==> src/rtl/cla_gp_stage.sv <==
// Registered generate/propagate front end of the carry-lookahead adder.
// Computes bit and 4-bit group g/p on the input side and buffers results in a 2-entry queue.
module cla_gp_stage #(
    parameter int unsigned N = 16
) (
    input  logic             clk,
    input  logic             rst,
    input  logic             in_valid,
    output logic             in_ready,
    input  logic [N-1:0]     a,
    input  logic [N-1:0]     b,
    input  logic             cin,
    output logic             out_valid,
    input  logic             out_ready,
    output logic [N-1:0]     g,
    output logic [N-1:0]     p,
    output logic             c0,
    output logic [N/4-1:0]   gg,
    output logic [N/4-1:0]   pg
);

    localparam int unsigned G = N / 4;
    localparam int unsigned W = 2 * N + 2 * G + 1;

    logic [N-1:0] g_in;
    logic [N-1:0] p_in;
    logic [G-1:0] gg_in;
    logic [G-1:0] pg_in;
    logic [W-1:0] entry_in;

    logic [W-1:0] mem_q [2];
    logic [W-1:0] mem_d [2];
    logic [1:0]   count_q, count_d;
    logic         wr_ptr_q, wr_ptr_d;
    logic         rd_ptr_q, rd_ptr_d;
    logic         push;
    logic         pop;
    logic [W-1:0] head;

    always_comb begin
        g_in = a & b;
        p_in = a ^ b;
        gg_in = '0;
        pg_in = '0;
        for (int unsigned k = 0; k < G; k++) begin
            gg_in[k] = g_in[4*k+3]
                     | (p_in[4*k+3] & g_in[4*k+2])
                     | (p_in[4*k+3] & p_in[4*k+2] & g_in[4*k+1])
                     | (p_in[4*k+3] & p_in[4*k+2] & p_in[4*k+1] & g_in[4*k]);
            pg_in[k] = &p_in[4*k +: 4];
        end
        entry_in = {g_in, p_in, cin, gg_in, pg_in};
    end

    // Handshake; rst forces in_ready low so nothing is pushed during the reset cycle.
    always_comb begin
        in_ready  = (count_q != 2'd2) & ~rst;
        out_valid = (count_q != 2'd0);
        push      = in_valid & in_ready;
        pop       = out_valid & out_ready;
    end

    always_comb begin
        mem_d    = mem_q;
        count_d  = count_q;
        wr_ptr_d = wr_ptr_q;
        rd_ptr_d = rd_ptr_q;
        if (push) begin
            mem_d[wr_ptr_q] = entry_in;
            wr_ptr_d        = ~wr_ptr_q;
        end
        if (pop) begin
            rd_ptr_d = ~rd_ptr_q;
        end
        unique case ({push, pop})
            2'b10:   count_d = count_q + 2'd1;
            2'b01:   count_d = count_q - 2'd1;
            default: count_d = count_q;
        endcase
    end

    always_ff @(posedge clk) begin
        if (rst) begin
            mem_q[0] <= '0;
            mem_q[1] <= '0;
            count_q  <= 2'd0;
            wr_ptr_q <= 1'b0;
            rd_ptr_q <= 1'b0;
        end else begin
            mem_q    <= mem_d;
            count_q  <= count_d;
            wr_ptr_q <= wr_ptr_d;
            rd_ptr_q <= rd_ptr_d;
        end
    end

    // Outputs come straight from queue storage; no path from a/b/cin.
    always_comb begin
        head = mem_q[rd_ptr_q];
        {g, p, c0, gg, pg} = head;
    end

endmodule

==> config.mk <==
export PLATFORM = ihp-sg13g2
export DESIGN_NAME = cla_gp_stage
export DESIGN_NICKNAME = d
export VERILOG_FILES = /design/src/rtl/cla_gp_stage.sv
export SDC_FILE = /design/constraint.sdc
export NUM_CORES = 1
export LEC_CHECK = 0
export ABC_CLOCK_PERIOD_IN_PS = 1100
export BUFFER_PORTS_ARGS = -buffer_cell sg13g2_buf_4
export CORE_MARGIN = 25
export CORE_UTILIZATION = 55
export CTS_BUF_LIST = sg13g2_buf_2 sg13g2_buf_4 sg13g2_buf_8
export DETAILED_ROUTE_END_ITERATION = 12
export PLACE_DENSITY = 0.89
export SLEW_MARGIN = 30
export SYNTH_ARGS = -nofsm -noshare
export SYNTH_HDL_FRONTEND = slang
export SYNTH_SLANG_ARGS = --single-unit
==> constraint.sdc <==
create_clock -name clk -period 1.1 [get_ports clk]
set_input_delay 0.11 -clock clk [delete_from_list [all_inputs] [get_ports clk]]
set_output_delay 0.11 -clock clk [all_outputs]
set_load 0.01 [all_outputs]
==> ihp-sg13g2_excerpts/config.mk <==
# Excerpt of ihp-sg13g2/config.mk
# The design's config.mk overrides what is set with ?=.
export DONT_USE_CELLS += \
sg13g2_lgcp_1 \
sg13g2_sighold \
sg13g2_slgcp_1 \
sg13g2_dfrbp_2
export CORE_MARGIN ?= 17.5
export PLACE_DENSITY ?= 0.65
export MIN_ROUTING_LAYER    ?= Metal2
export MAX_ROUTING_LAYER    ?= Metal5
==> ihp-sg13g2_excerpts/tech.lef <==
# Excerpt of ihp-sg13g2/lef/sg13g2_tech.lef
LAYER Metal1
  TYPE ROUTING ;
  DIRECTION HORIZONTAL ;
  PITCH 0.42 ;
  WIDTH 0.16 ;
END Metal1
LAYER Metal2
  TYPE ROUTING ;
  DIRECTION VERTICAL ;
  PITCH 0.48 ;
  WIDTH 0.20 ;
END Metal2
LAYER Metal3
  TYPE ROUTING ;
  DIRECTION HORIZONTAL ;
  PITCH 0.42 ;
  WIDTH 0.20 ;
END Metal3
LAYER Metal4
  TYPE ROUTING ;
  DIRECTION VERTICAL ;
  PITCH 0.48 ;
  WIDTH 0.20 ;
END Metal4
LAYER Metal5
  TYPE ROUTING ;
  DIRECTION HORIZONTAL ;
  PITCH 0.42 ;
  WIDTH 0.20 ;
END Metal5
# Excerpt of ihp-sg13g2/lef/sg13g2_stdcell.lef
SITE CoreSite
  CLASS CORE ;
  SIZE 0.48 BY 3.78 ;
END CoreSite
==> ihp-sg13g2_excerpts/setRC.tcl <==
# Excerpt of ihp-sg13g2/setRC.tcl
# Resistance in kohm and capacitance in pF, per um of wire. Final timing uses extracted values instead.
set_layer_rc -layer Metal2 -resistance 2.53519E-03 -capacitance 1.69121E-04
set_layer_rc -layer Metal3 -resistance 1.54329E-03 -capacitance 1.82832E-04
set_layer_rc -layer Metal4 -resistance 6.31424E-04 -capacitance 1.66454E-04
set_layer_rc -layer Metal5 -resistance 6.84051E-04 -capacitance 8.57431E-05
set_wire_rc -signal -resistance 2.07259E-03 -capacitance 1.73072E-04
set_wire_rc -clock -resistance 2.48603E-03 -capacitance 1.44812E-04
==> ihp-sg13g2_excerpts/cells.lib <==
/* Parts of the Liberty data used for synthesis and timing (excerpt, values as in the source).
   Cells: for some kinds of gate, the type with the most instances after synthesis (run 1). Some
   cells of the worst setup path after synthesis (run 1) are included. Some of that path's arcs have
   their delay table, in full. Of an arc's conditions, only those that set its delay on the path are
   kept. Further tables are examples, with their first few index points only. Everything else is
   left out. */
/* ihp-sg13g2/lib/sg13g2_stdcell_typ_1p20V_25C.lib */
library (sg13g2_stdcell_typ_1p20V_25C) {
  delay_model : table_lookup;
  capacitive_load_unit (1,pf);
  leakage_power_unit : "1pW";
  time_unit : "1ns";
  voltage_unit : "1V";
  nom_temperature : 25;
  nom_voltage : 1.2;
  operating_conditions (sg13g2_stdcell_typ_1p20V_25C) {
    process : 1;
    temperature : 25;
    voltage : 1.2;
  }
  power_lut_template (POWER_7x7ds1) {
    variable_1 : input_transition_time;
    variable_2 : total_output_net_capacitance;
  }
  lu_table_template (TIMING_DELAY_7x7ds1) {
    variable_1 : input_net_transition;
    variable_2 : total_output_net_capacitance;
  }
  power_lut_template (passive_POWER_7x1ds1) {
    variable_1 : input_transition_time;
  }
  cell (sg13g2_dfrbpq_1) {
    area : 48.9888;
    cell_leakage_power : 510.516;
    pin (Q) {
      direction : "output";
      function : "IQ";
      max_capacitance : 0.3;
    }
    pin (CLK) {
      direction : "input";
      capacitance : 0.00276968;
      internal_power () {
        rise_power (passive_POWER_7x1ds1) {
          index_1 ("0.0186, 0.0966, 0.174");
          values ( \
            "0.0110468, 0.0106605, 0.0106869" \
          );
        }
      }
    }
    pin (D) {
      direction : "input";
      capacitance : 0.00141962;
    }
    pin (RESET_B) {
      direction : "input";
      capacitance : 0.00508666;
    }
    ff (IQ,IQN) {
      clear : "RESET_B'";
      clocked_on : "CLK";
      next_state : "D";
    }
  }
  cell (sg13g2_mux2_1) {
    area : 18.144;
    cell_leakage_power : 246.339;
    pin (X) {
      direction : "output";
      function : "(!S*A0)+(S*A1)";
      max_capacitance : 0.3;
      timing () {
        related_pin : "S";
        timing_sense : negative_unate;
        timing_type : combinational;
        when : "(A0 * !A1)";
        cell_rise (TIMING_DELAY_7x7ds1) {
          index_1 ("0.0186, 0.0966, 0.174, 0.3294, 0.6408, 1.263, 2.5074");
          index_2 ("0.001, 0.0234, 0.039, 0.0648, 0.108, 0.18, 0.3");
          values ( \
            "0.115562, 0.184804, 0.228487, 0.300162, 0.420002, 0.619189, 0.950864", \
            "0.148863, 0.218209, 0.261906, 0.333675, 0.453421, 0.652689, 0.984593", \
            "0.169573, 0.238893, 0.282511, 0.354227, 0.473924, 0.673092, 1.00505", \
            "0.198968, 0.268352, 0.312032, 0.383808, 0.503451, 0.702602, 1.03451", \
            "0.239616, 0.309238, 0.352924, 0.424786, 0.544443, 0.743686, 1.07545", \
            "0.291374, 0.361519, 0.405289, 0.477068, 0.596893, 0.796155, 1.12786", \
            "0.354329, 0.426147, 0.46997, 0.541779, 0.661602, 0.861093, 1.19323" \
          );
        }
      }
      internal_power () {
        related_pin : "S";
        rise_power (POWER_7x7ds1) {
          index_1 ("0.0186, 0.0966");
          index_2 ("0.001, 0.0234, 0.039");
          values ( \
            "0.00907677, 0.00945737, 0.00948487", \
            "0.00898543, 0.00934673, 0.00940513" \
          );
        }
      }
    }
    pin (A0) {
      direction : "input";
      capacitance : 0.00278055;
    }
    pin (A1) {
      direction : "input";
      capacitance : 0.00288461;
    }
    pin (S) {
      direction : "input";
      capacitance : 0.00505031;
    }
  }
  cell (sg13g2_nand2_1) {
    area : 7.2576;
    cell_leakage_power : 81.2456;
    pin (Y) {
      direction : "output";
      function : "!(A*B)";
      max_capacitance : 0.3;
    }
    pin (A) {
      direction : "input";
      capacitance : 0.00288593;
    }
    pin (B) {
      direction : "input";
      capacitance : 0.00297812;
    }
  }
  cell (sg13g2_nand4_1) {
    area : 10.8864;
    pin (Y) {
      direction : "output";
      function : "!(A*B*C*D)";
      max_capacitance : 0.3;
      timing () {
        related_pin : "D";
        timing_sense : negative_unate;
        timing_type : combinational;
        cell_fall (TIMING_DELAY_7x7ds1) {
          index_1 ("0.0186, 0.0966, 0.174, 0.3294, 0.6408, 1.263, 2.5074");
          index_2 ("0.001, 0.0234, 0.039, 0.0648, 0.108, 0.18, 0.3");
          values ( \
            "0.0829563, 0.26089, 0.383439, 0.585524, 0.924268, 1.4886, 2.429", \
            "0.108794, 0.289985, 0.412895, 0.615797, 0.954387, 1.51909, 2.45905", \
            "0.1265, 0.313436, 0.436884, 0.639755, 0.978807, 1.54337, 2.48389", \
            "0.15249, 0.354015, 0.480567, 0.684932, 1.02435, 1.58912, 2.53059", \
            "0.187634, 0.422377, 0.557601, 0.77073, 1.11463, 1.68012, 2.62139", \
            "0.228723, 0.531543, 0.685669, 0.918641, 1.28188, 1.86062, 2.80524", \
            "0.284925, 0.693449, 0.885356, 1.15815, 1.56272, 2.18255, 3.1595" \
          );
        }
      }
    }
    pin (A) {
      direction : "input";
      capacitance : 0.00287103;
    }
    pin (B) {
      direction : "input";
      capacitance : 0.00301034;
    }
    pin (C) {
      direction : "input";
      capacitance : 0.00302907;
    }
    pin (D) {
      direction : "input";
      capacitance : 0.00299934;
    }
  }
}
# Yosys cells after proc, flatten, opt, wreduce, memory -nomap -nowiden
# Cells that the tools add are included.
dict set report totals {
  reg_bits 86
  wordCells 69
}
dict set report classes {
  n_eq_ne 3
  magnitude_cmp 3
  add_sub_neg 2
  bitwise 42
  n_mux 7
  n_reduce_logical 7
}
# operator n
set op_table {}
lappend op_table {{41-bit 2-to-1 mux} 4}
lappend op_table {{82-bit bitwise mux} 1}
lappend op_table {{41-bit demux with 1-bit select} 1}
lappend op_table {{1-bit bitwise AND} 23}
lappend op_table {{16-bit bitwise AND} 1}
lappend op_table {{4-bit AND reduction} 4}
lappend op_table {{16-bit bitwise XOR} 1}
lappend op_table {{1-bit OR} 12}
lappend op_table {{2-bit greater-or-equal comparator, second input constant} 2}
lappend op_table {{1-bit inverter with 2-bit output} 2}
lappend op_table {{2-bit case mux with 2 select lines} 1}
lappend op_table {{2-bit nonzero test} 2}
lappend op_table {{1-bit inverter} 3}
lappend op_table {{2-bit by 1-bit adder with 2-bit output, second input constant} 1}
lappend op_table {{2-bit by 1-bit equality test with 1-bit output, second input constant} 1}
lappend op_table {{2-bit equality test, second input constant} 1}
lappend op_table {{2-bit by 1-bit less-than comparator with 1-bit output, second input constant} 1}
lappend op_table {{2-bit inequality test, second input constant} 1}
lappend op_table {{2-bit by 1-bit subtractor with 2-bit output, second input constant} 1}
lappend op_table {{1-bit logical AND} 1}

# Logic depth before layout (Yosys ltp)
# Gate-level depths: netlist (run 1).
dict set report logic_depth {
  word_depth 6
  depth_mapped 8
}

# Worst setup path before layout (run 1)
# OpenSTA, ideal clock, no wires.
dict set report synth_path {
  path_type {register -> register}
  start {register count_q[0]}
  end {register mem_q[13] (netlist name)}
  n_path_buf 3
  stages_incl_launch_ff 7
  setup_slack_ps 203
  required_ps 982
  period_less_slack_ps 897
  t_arrival_ps 779
  path_cell_list {dfrbpq_1 nand2b_2 nand4_1 buf_2 buf_8 buf_16 mux2_1}
}
dict set report synth_between {
  elab_chain_len 3
}
# element line_no
set synth_lines {}
lappend synth_lines {{start: declaration} 33} ;# logic [1:0] count_q, count_d;
lappend synth_lines {{start signal: assignment} 91} ;# count_q <= count_d;
lappend synth_lines {{2-bit inequality test} 57} ;# in_ready = (count_q != 2'd2) & ~rst;
lappend synth_lines {{1-bit bitwise AND} 57}
lappend synth_lines {{1-bit bitwise AND} 59} ;# push = in_valid & in_ready;
lappend synth_lines {{end signal: assignment} 90} ;# mem_q <= mem_d;
lappend synth_lines {{end: declaration} 31} ;# logic [W-1:0] mem_q [2];
# No other way between the ends.
# A chain may end at the register's enable or synchronous reset.

# Worst setup path after layout (run 1)
dict set report layout_path {
  start {register rd_ptr_q}
  end {output port p[15]}
}
dict set report layout_between {
  elab_chain_len 4
}
# element line_no
set layout_lines {}
lappend layout_lines {{start: declaration} 35} ;# logic rd_ptr_q, rd_ptr_d;
lappend layout_lines {{start signal: assignment} 93} ;# rd_ptr_q <= rd_ptr_d;
lappend layout_lines {{1-bit inverter with 2-bit output (implied by the code)} 99} ;# head = mem_q[rd_ptr_q];
lappend layout_lines {{41-bit 2-to-1 mux (implied by the code) (3 in a row)} 99}
lappend layout_lines {{end: declaration} 16} ;# output logic [N-1:0] p,
# No other way between the ends. The select of a mux whose other input is x is not followed.

# Use of the excerpt's cells after synthesis (run 1)
# cell_type n area_um2
set synth_cell_usage {}
lappend synth_cell_usage {dfrbpq_1 86 4213.0}
lappend synth_cell_usage {nand2_1 57 413.7}
lappend synth_cell_usage {mux2_1 46 834.6}
lappend synth_cell_usage {nand4_1 1 10.9}
lappend synth_cell_usage {{other types (29)} 276 2875.7}
lappend synth_cell_usage {total 466 8347.9}

# Worst setup path after synthesis (run 1), arc by arc
# OpenSTA, ideal clock, no wires.
dict set report synth_path_start {
  path_type {register -> register}
  launch_clock_arrival_ns 0.0000
}
# cell_type pins edge_in_out input_transition_ns fanout load_cap_pF cell_delay_ns
set synth_arcs {}
lappend synth_arcs {dfrbpq_1 {CLK to Q} {rise to rise} 0.0000 5 0.0159 0.1907}
lappend synth_arcs {nand2b_2 {A_N to Y} {rise to rise} 0.0744 2 0.0062 0.1040}
lappend synth_arcs {nand4_1 {D to Y} {rise to fall} 0.0326 1 0.0026 0.1001}
lappend synth_arcs {buf_2 {A to X} {fall to fall} 0.0758 2 0.0110 0.1013}
lappend synth_arcs {buf_8 {A to X} {fall to fall} 0.0320 10 0.0462 0.0854}
lappend synth_arcs {buf_16 {A to X} {fall to fall} 0.0331 10 0.0466 0.0781}
lappend synth_arcs {mux2_1 {S to X} {fall to rise} 0.0251 1 0.0014 0.1196}
dict set report synth_capture {
  t_arrival_ns 0.7792
  required_ns 0.9819
  setup_slack_ns 0.2027
}

==> results of run 1 <==
## path summary, 6_finish.rpt
path | end | cells after the start | start | slack [ps]
worst max register to register | mem_q[7] | 7 | count_q[0] | -30
worst max-delay path | p[15] | 4 | rd_ptr_q | -40
worst min register to register | mem_q[18] | 2 | mem_q[18] | 290
worst min-delay path | mem_q[33] | 3 | a[8] | 20
## logic make-up (layout without fill, tap and decap cells)
family | count (synthesis) | in the layout | synth area share
AO/OA/AOI/OAI | 92 | 92 | 0.105
XOR/XNOR | 17 | 17 | 0.0296
buffers and inverters | 44 | 200 | 0.0659
flip-flops | 86 | 86 | 0.505
multiplexers | 46 | 46 | 0.100
other | 1 | 86 | 0.000869
AND/OR/NAND/NOR | 180 | 180 | 0.194
## layer usage
layer	wire length, microns	vias up	share of wire
Metal5	0	-	0
Metal4	695	0	0.038
Metal3	7320	105	0.40
Metal2	10400	1853	0.57
Metal1	-	2047	-
## area by class of cell
class | instances | area [sq um] | share of cell area
Tie cell | 86 | 624 | 0.0555
Sequential cell | 86 | 4220 | 0.375
Inverter | 11 | 65.3 | 0.00581
Timing Repair Buffer | 162 | 2300 | 0.204
Clock inverter | 10 | 54.4 | 0.00484
Clock buffer | 17 | 392 | 0.0348
Multi-Input combinational cell | 335 | 3600 | 0.320
## critical path, cell delays in order (launching register included)
cell and delay, ps:
dfrbpq_2 220, buf_8 110, buf_1 80, mux2_2 200
buf_8 90
## through the flow
| stage | worst slack (ps) | util |
|---|---|---|
| after floorplan | 203 | - |
| after global placement | 60.7 | 0.682 |
| after detailed placement | -24.6 | 0.682 |
| after CTS | -52.2 | 0.745 |
| after global routing | -120 | 0.760 |
| final | -43.8 | 0.760 |
## registers in the layout (all words and copies together), names as in the netlist
name and flops:
rd_ptr_q 1, count_q 2, mem_q 82, wr_ptr_q 1
## placed cells by master (no fill, tap or decap), types with 2 or more instances in the layout
cell type      count
nor2b_1            8
a21oi_2            5
or2_1              6
xnor2_1           13
o21ai_1           41
mux2_2             4
nand3_1           35
buf_8             29
nand2b_1           8
nor2_1            19
and2_1             6
buf_2             18
inv_1             20
xor2_1             4
nand2_2            8
a22oi_1            4
buf_4             82
nand2_1           54
nand2b_2          15
dlygate4sd3_1     19
nor3_1            11
a21oi_1           39
mux2_1            42
buf_16             3
nor4_1             5
dfrbpq_1          84
dfrbpq_2           2
tiehi             86
buf_1             28
a221oi_1           3
## power by group
group	switching (mW)	internal [mW]	total, mW
combinational	0.484	0.557	1.04
sequential	0.0549	4.41	4.47
clock	0.822	1.12	1.95
## timing repair
action | in CTS | in global routing
pin swaps | 2 | 4
hold buffers | 19 | 0
gates resized for setup | 15 | 34
setup endpoints to repair | 43 | 85
setup buffers | 7 | 6
hold endpoints to repair | 12 | 0
==> results_dict.tcl, run 1 <==
set metrics [dict create \
    netlist.area_leader.share 0.505 \
    clock_latency_ps 340 \
    drt_iter0_drc 236 \
    min_path_type "input pin to register" \
    p_leak_nw 320 \
    ys_ff_latch 86 \
    postPlaceCellArea_sq_mm 0.0101 \
    yosysWarnings 1 \
    clkSlewWorstSetupHoldPaths_ps 40 \
    antenna_found_initial 0 \
    pin_count 80 \
    setup_tns_ps -509 \
    num_rows 32 \
    criticalPathCategory "register to output port" \
    syn-cell-area_sq_mm 0.00835 \
    dr.pass1.iters 4 \
    drcViolationCount 0 \
    layout-drive-gt1-share 0.239 \
    finalNetCount 736 \
    ys.flop_type "dfrbpq_1" \
    power_density_mw_per_mm2 663 \
    taps 0 \
    n_fill_cell 589 \
    drv_fanout 1 \
    numCtsBuffers 17 \
    max-clock-path-buffers 2 \
    clock-sinks 86 \
    wire_per_inst_microns 26.1 \
    fin_crit_sh 1.04 \
    ys_top_cells_by_count "dfrbpq_1 (86), nand2_1 (57), mux2_1 (46)" \
    hold_viol_final 0 \
    skew_ps 6.37 \
    grt_setup_unrepaired "true" \
    grt_max_degree 17 \
    peakVddDrop_mv 9.94 \
    cts_tree "done" \
    dp_cells 648 \
    yosysTopAreaCell "dfrbpq_1" \
    viasPerCell 5.66 \
    fmax_mhz 874 \
    grt_pass1_wl_microns 28100 \
    power.total_mw 7.46 \
    vias 4005 \
    fin_crit_ps 1140 \
    cap_violations 0 \
    metal4_usage 0.00131 \
    h-tree-depth 4 \
    tightest_slew_ps 313 \
    yosysSeqAreaShare 0.505 \
    clock_tree.root_cell "buf_4" \
    n_antenna_cell 0 \
    crit_arrival_ps 1030 \
    syn2layout_area_growth_pct 34.8 \
    setup_viol 29 \
    dieHeight_microns 173 \
    outcome "finished with violations" \
    gr-usage-all-layers 0.0803 \
    totalWireLength_microns 18500 \
    grt_pass1_vias 4073 \
    cp.required_ps 990 \
    gp_congestion 0.551 \
    use_metal2 0.216 \
    path_max_fanout 7 \
    critPathCaptureType "output port" \
    synth.most_common_cell "dfrbpq_1" \
    layout.cells.non_filler 707 \
    finalMaxSlewViolations 0 \
    ant_nets 0 \
    synth_cell_types 33 \
    grt_overflow_total 0 \
    die_w_microns 173 \
    fin_area_sq_mm 0.0112 \
    initial_core_util 0.564 \
    setup_slack_ps -43.8 \
    relSlewSlack 0.875 \
    synthTopCellsByArea "dfrbpq_1 (50%), mux2_1 (10%), nand2_1 (5.0%)" \
    whs_ps 18.9 \
    syn_avg_cell_area_sq_um 17.9 \
    core_area_sq_mm 0.0148 \
    dp_hpwl_microns 13800 \
    critical_path.startpoint_type "register" \
    top_usage_layer "Metal2" \
    violations "fanout limit, setup timing" \
    syn-instance-count 466 \
    port_buffers 79 \
    design.die.area_sq_mm 0.0300 \
    use_metal3 0.115 \
]
(Power assumes the default switching activity.)
==> run 2, diff against run 1 <==
- ABC_CLOCK_PERIOD_IN_PS: 1100 -> 1300
- CTS_CLUSTER_DIAMETER: not set -> 40
- clock period: 1.1 -> 1.3 ns (I/O delays scaled with it)
==> run 2 against run 1 <==
The run ends with fanout limit unresolved. Sequential cell count unchanged. Utilization decreased by 2.9 points. Critical path depth is the same. Critical path type unchanged. Highest routed layer unchanged.
==> results_dict.tcl, run 2 (synthesized netlist as in run 1, its figures left out) <==
set metrics [dict create \
    grt_pass1_vias 4101 \
    mostFrequentLayoutCells "tiehi (86), dfrbpq_1 (85), buf_4 (82), nand2_1 (57), mux2_1 (46)" \
    drcViolationCount 0 \
    netSwitchingFraction 0.182 \
    power_switching_mw 1.13 \
    wire_per_inst_microns 26.2 \
    reg2reg_to "mem_q[65]" \
    path_max_fanout 8 \
    ant_nets 0 \
    worstPathCellList "buf_8 -> buf_4 -> mux2_1 -> buf_4" \
    reg2reg_from "count_q[1]" \
    vias 3994 \
    max-clock-path-buffers 2 \
    skew_ps 4.03 \
    gp_congestion 0.540 \
    combPwrFrac 0.126 \
    gr-usage-all-layers 0.0818 \
    syn2layout_area_growth_pct 29.6 \
    dp_hpwl_microns 14400 \
    violations "fanout limit" \
    hold_viol_final 0 \
    drv_fanout 1 \
    dr.pass1.iters 4 \
    viasPerCell 5.75 \
    h-tree-depth 4 \
    num_rows 32 \
    p_int_mw 5.08 \
    clock_latency_ps 340 \
    layout-drive-gt1-share 0.194 \
    dieHeight_microns 173 \
    finalMaxSlewViolations 0 \
    die_w_microns 173 \
    power_density_mw_per_mm2 574 \
    n_antenna_cell 0 \
    relSlewSlack 0.901 \
    reg.largest.list "mem_q x82, count_q x2" \
    numCtsBuffers 17 \
    pin_count 80 \
    fin_crit_sh 0.947 \
    tightest_slew_ps 248 \
    critical_path.startpoint_type "register" \
    p_leak_nw 330 \
    cp.required_ps 1170 \
    setup_viol 0 \
    criticalPathCategory "register to output port" \
    drt_iter0_drc 244 \
    critPathCaptureType "output port" \
    totalWireLength_microns 18200 \
    taps 0 \
    largest_reg_flops 82 \
    clock-sinks 86 \
    cap_violations 0 \
    hp-start "b[1]" \
    top_register "mem_q" \
    grt_overflow_total 0 \
    cp_top_family "buffers and inverters" \
    crit_top_cell "buf_4" \
    crit_arrival_ps 1100 \
    cts_tree "done" \
    antenna_found_initial 0 \
    core_area_sq_mm 0.0148 \
    path_buf_inv 3 \
    outcome "finished with violations" \
    final_util 0.731 \
    clkSlewWorstSetupHoldPaths_ps 30 \
    ff2ff_path_depth 6 \
    clock_tree.root_cell "buf_4" \
    grt_setup_unrepaired "true" \
    final_common_cell "tiehi" \
    fmax_mhz 812 \
    grt_pass1_wl_microns 28300 \
    setup_tns_ps 0 \
    max_stage_delay_ps 260 \
    finalNetCount 724 \
    fin_crit_ps 1230 \
    r2r_slack_ps 130 \
    design.die.area_sq_mm 0.0300 \
    hold_depth 3 \
    min_to "mem_q[26]" \
    port_buffers 79 \
    peakVddDrop_mv 8.91 \
    min_path_type "input pin to register" \
    grt_max_degree 17 \
    clkPwrFrac 0.266 \
    critical_path.slowest_cell "dfrbpq_2" \
    p_seq_frac 0.609 \
    initial_core_util 0.564 \
]
## run 2: cell types whose count changed in the layout (fill, tap and decap cells not counted), sizes merged
cell / previous run / this run
buf: 160 / 150
dlygate4sd3: 19 / 17
## run 2: timing repair
action                                  4_1_cts  5_1_grt
endpoints found under the setup margin       24       17
resized for setup                             2        3
endpoints found under the hold margin        12        2
hold buffers                                 15        2
setup buffers                                 0        5
## run 2: power by group through the flow
| stage | clock network, mW | registers, mW | logic (mW) |
|---|---|---|---|
| 2_1_floorplan | 0 | 3.80 | 0.456 |
| 3_3_place_gp | 0 | 3.81 | 0.709 |
| 3_5_place_dp | 0 | 3.82 | 0.729 |
| 4_1_cts | 1.67 | 3.78 | 0.762 |
| 5_1_grt | 1.78 | 3.79 | 0.855 |
| 6_report | 1.65 | 3.78 | 0.781 |
## run 2: worst register-to-register path, delay by kind of cell (launching register included)
family | cells | stage delay [ps]
DFF | 1 | 230
buffers and inverters | 2 | 390
AOI/OAI and AO/OA | 1 | 90
and+or+nand+nor | 3 | 320
## run 2: how the worst max path moves through the flow
stage / startpoint / endpoint / slack, ps / cells after the start
final: rd_ptr_q / pg[0] / 70 / 4
after CTS: rd_ptr_q / g[12] / 20 / 4
after floorplan: count_q[0] / mem_q[13] / 400 / 6
after detailed placement: count_q[1] / mem_q[59] / 160 / 6
after global placement: count_q[1] / mem_q[57] / 210 / 6
after global routing: rd_ptr_q / p[1] / -6 / 4
## run 2: per-layer routing
metal	track usage	up-vias	wire length [microns]
Metal5	0	-	0
Metal4	0.00117	0	872
Metal3	0.115	139	7200
Metal2	0.224	1823	10100
Metal1	-	2032	-
## run 2: layout make-up
type	instances	area (sq um)
clock buffers	17	392
inverters	11	65.3
repair buffers	150	1890
fillers	637	3990
flip-flops and latches	86	4210
clock inverters	10	54.4
multi-input cells	335	3580
tie cells	86	624
## run 2: metrics by stage
| step | hold WS, ps | instances | area [sq um] | power (mW) | setup WS [ps] |
|---|---|---|---|---|---|
| 6_report | 7.60 | 695 | 10800 | 6.21 | 68.4 |
| 5_1_grt | 1.05 | 695 | 10800 | 6.42 | -6.42 |
| 4_1_cts | 0.632 | 688 | 10700 | 6.21 | 16.4 |
| 3_5_place_dp | 285 | 646 | 10000 | 4.55 | 158 |
| 3_3_place_gp | 276 | 646 | 10000 | 4.52 | 212 |
| 2_1_floorplan | 229 | 551 | 8960 | 4.25 | 403 |
==> run 3, diff against run 2 <==
--- a/config.mk
+++ b/config.mk
@@ -7,3 +7,3 @@
 export LEC_CHECK = 0
-export ABC_CLOCK_PERIOD_IN_PS = 1300
+export ABC_CLOCK_PERIOD_IN_PS = 1380
 export BUFFER_PORTS_ARGS = -buffer_cell sg13g2_buf_4
==> constraint.sdc (replaced) <==
create_clock -name clk -period 1.38 [get_ports clk]
set_input_delay 0.069 -clock clk [delete_from_list [all_inputs] [get_ports clk]]
set_output_delay 0.069 -clock clk [all_outputs]
set_load 0.01 [all_outputs]
==> run 3 against run 2 <==
First-iteration DRC count down 15%. Critical path depth stayed put. Clock skew down 1.5 ps. Sequential cell count unchanged. Critical endpoint is now g[7]. Critical path type unchanged. Final cell count up 1.4%. Largest cell class unchanged. Clock power fell by 7%. Register-to-register slack improved by 50 ps. The flow still finishes with violations (fanout limit). Global-route usage is essentially flat. Worst hold slack improved by 7.1 ps. Wire length decreased by 1.5%. Count of clock-buffer cells in the layout stayed put.
==> results_dict.tcl, run 3 (synthesized netlist as in run 1, its figures left out) <==
set metrics [dict create \
    clock_tree.root_cell "buf_4" \
    totalWireLength_microns 17900 \
    layout-drive-gt1-share 0.189 \
    tightest_slew_ps 253 \
    viasPerCell 5.57 \
    final_common_cell "tiehi" \
    pre_cts_ws_ps 92.2 \
    finalMaxSlewViolations 0 \
    power_density_mw_per_mm2 533 \
    taps 0 \
    ant_nets 0 \
    clkSlewWorstSetupHoldPaths_ps 30 \
    dieHeight_microns 173 \
    numCtsBuffers 17 \
    gr-usage-all-layers 0.0816 \
    grt_pass1_vias 4136 \
    p_leak_nw 328 \
    regArea_sq_mm 0.00421 \
    setup_viol 0 \
    dp_hpwl_microns 14000 \
    mostFrequentLayoutCells "tiehi (86), dfrbpq_1 (85), buf_4 (82), nand2_1 (57), mux2_1 (46)" \
    criticalPathCategory "register to output port" \
    largest_reg_flops 82 \
    vias 3930 \
    path_max_fanout 8 \
    crit_top_cell "buf_4" \
    multi_input_area_sq_mm 0.00358 \
    gp_congestion 0.534 \
    initial_core_util 0.564 \
    layout.cells.non_filler 705 \
    core_area_sq_mm 0.0148 \
    drv_fanout 1 \
    metal4_usage 0.000146 \
    relSlewSlack 0.899 \
    top_usage_layer "Metal2" \
    r2r_slack_ps 180 \
    critical_path.startpoint_type "register" \
    max-clock-path-buffers 2 \
    dp_cells 645 \
    clock_latency_ps 340 \
    wire_per_inst_microns 25.4 \
    skew_ps 2.57 \
    antenna_found_initial 0 \
    cap_violations 0 \
    peakVddDrop_mv 9.70 \
    fmax_mhz 801 \
    h-tree-depth 4 \
    grt_max_degree 17 \
    critical_path.slowest_cell "dfrbpq_2" \
    worstPathCellList "buf_4 -> buf_2 -> mux2_1 -> buf_4" \
    dr.pass1.iters 4 \
    top_register "mem_q" \
    grt_pass1_wl_microns 28400 \
    clock-sinks 86 \
    port_buffers 79 \
    drcViolationCount 0 \
    fin_crit_sh 0.904 \
    num_rows 32 \
    fin_crit_ps 1250 \
    min_path_type "input pin to register" \
    reg.largest.list "mem_q x82, count_q x2" \
    syn2layout_area_growth_pct 31.5 \
    use_metal3 0.119 \
    whs_ps 14.7 \
    cp.required_ps 1310 \
    pin_count 80 \
    max_stage_delay_ps 250 \
    hold_viol_final 0 \
    setup_slack_ps 132 \
    drt_iter0_drc 208 \
    die_w_microns 173 \
    setup_tns_ps 0 \
    use_metal2 0.218 \
    grt_overflow_total 0 \
    finalNetCount 734 \
    outcome "finished with violations" \
    n_fill_cell 613 \
    violations "fanout limit" \
    cts_tree "done" \
    n_antenna_cell 0 \
    critPathCaptureType "output port" \
    crit_arrival_ps 1180 \
    design.die.area_sq_mm 0.0300 \
    grt_setup_unrepaired "false" \
]
run 3: changes by cell type in the layout (fill, tap and decap cells not counted), sizes merged:
cell,before,now
buf,150,145
dlygate4sd3,17,32
run 3: worst paths after layout:
| path | cells after the start | start | end |
|---|---|---|---|
| worst min register to register | 2 | mem_q[27] | mem_q[27] |
| worst min-delay path | 4 | a[11] | mem_q[77] |
| worst max register to register | 6 | count_q[1] | mem_q[56] |
| worst max-delay path | 4 | rd_ptr_q | g[7] |
run 3: through the flow:
step	total power, mW	utilization	area, sq um
after floorplan	4.01	-	8960
after global placement	4.25	0.675	10000
after detailed placement	4.27	0.675	10000
after CTS	5.87	0.741	11000
after global routing	6.04	0.742	11000
final	5.85	0.742	11000
run 3: timing repair:
item	4_1_cts	5_1_grt
setup endpoints to repair	0	27
setup buffers	0	1
hold buffers	32	0
resized for setup	0	1
hold endpoints to repair	25	0
run 3: final cells by class:
cell class,count,share of cell area
clock buffers,17,0.0357
clock inverters,10,0.00496
inverters,11,0.00595
multi-input cells,335,0.326
flip-flops and latches,86,0.384
tie cells,86,0.0568
repair buffers,160,0.187
run 3: worst max-delay path, delay by kind of cell (launching register included):
kind / cells / cell delay, ps
mux: 1 / 200
buf+inv: 3 / 390
flops: 1 / 250
run 3: power by group:
group	internal, mW	switching [mW]
sequential	3.52	0.0445
clock	0.896	0.648
combinational	0.377	0.364
run 3: per-layer routing:
metal	wire length, microns	up-vias	share of wire
Metal1	-	2044	-
Metal2	10200	1795	0.57
Metal3	7290	91	0.41
Metal4	430	0	0.024
Metal5	0	-	0
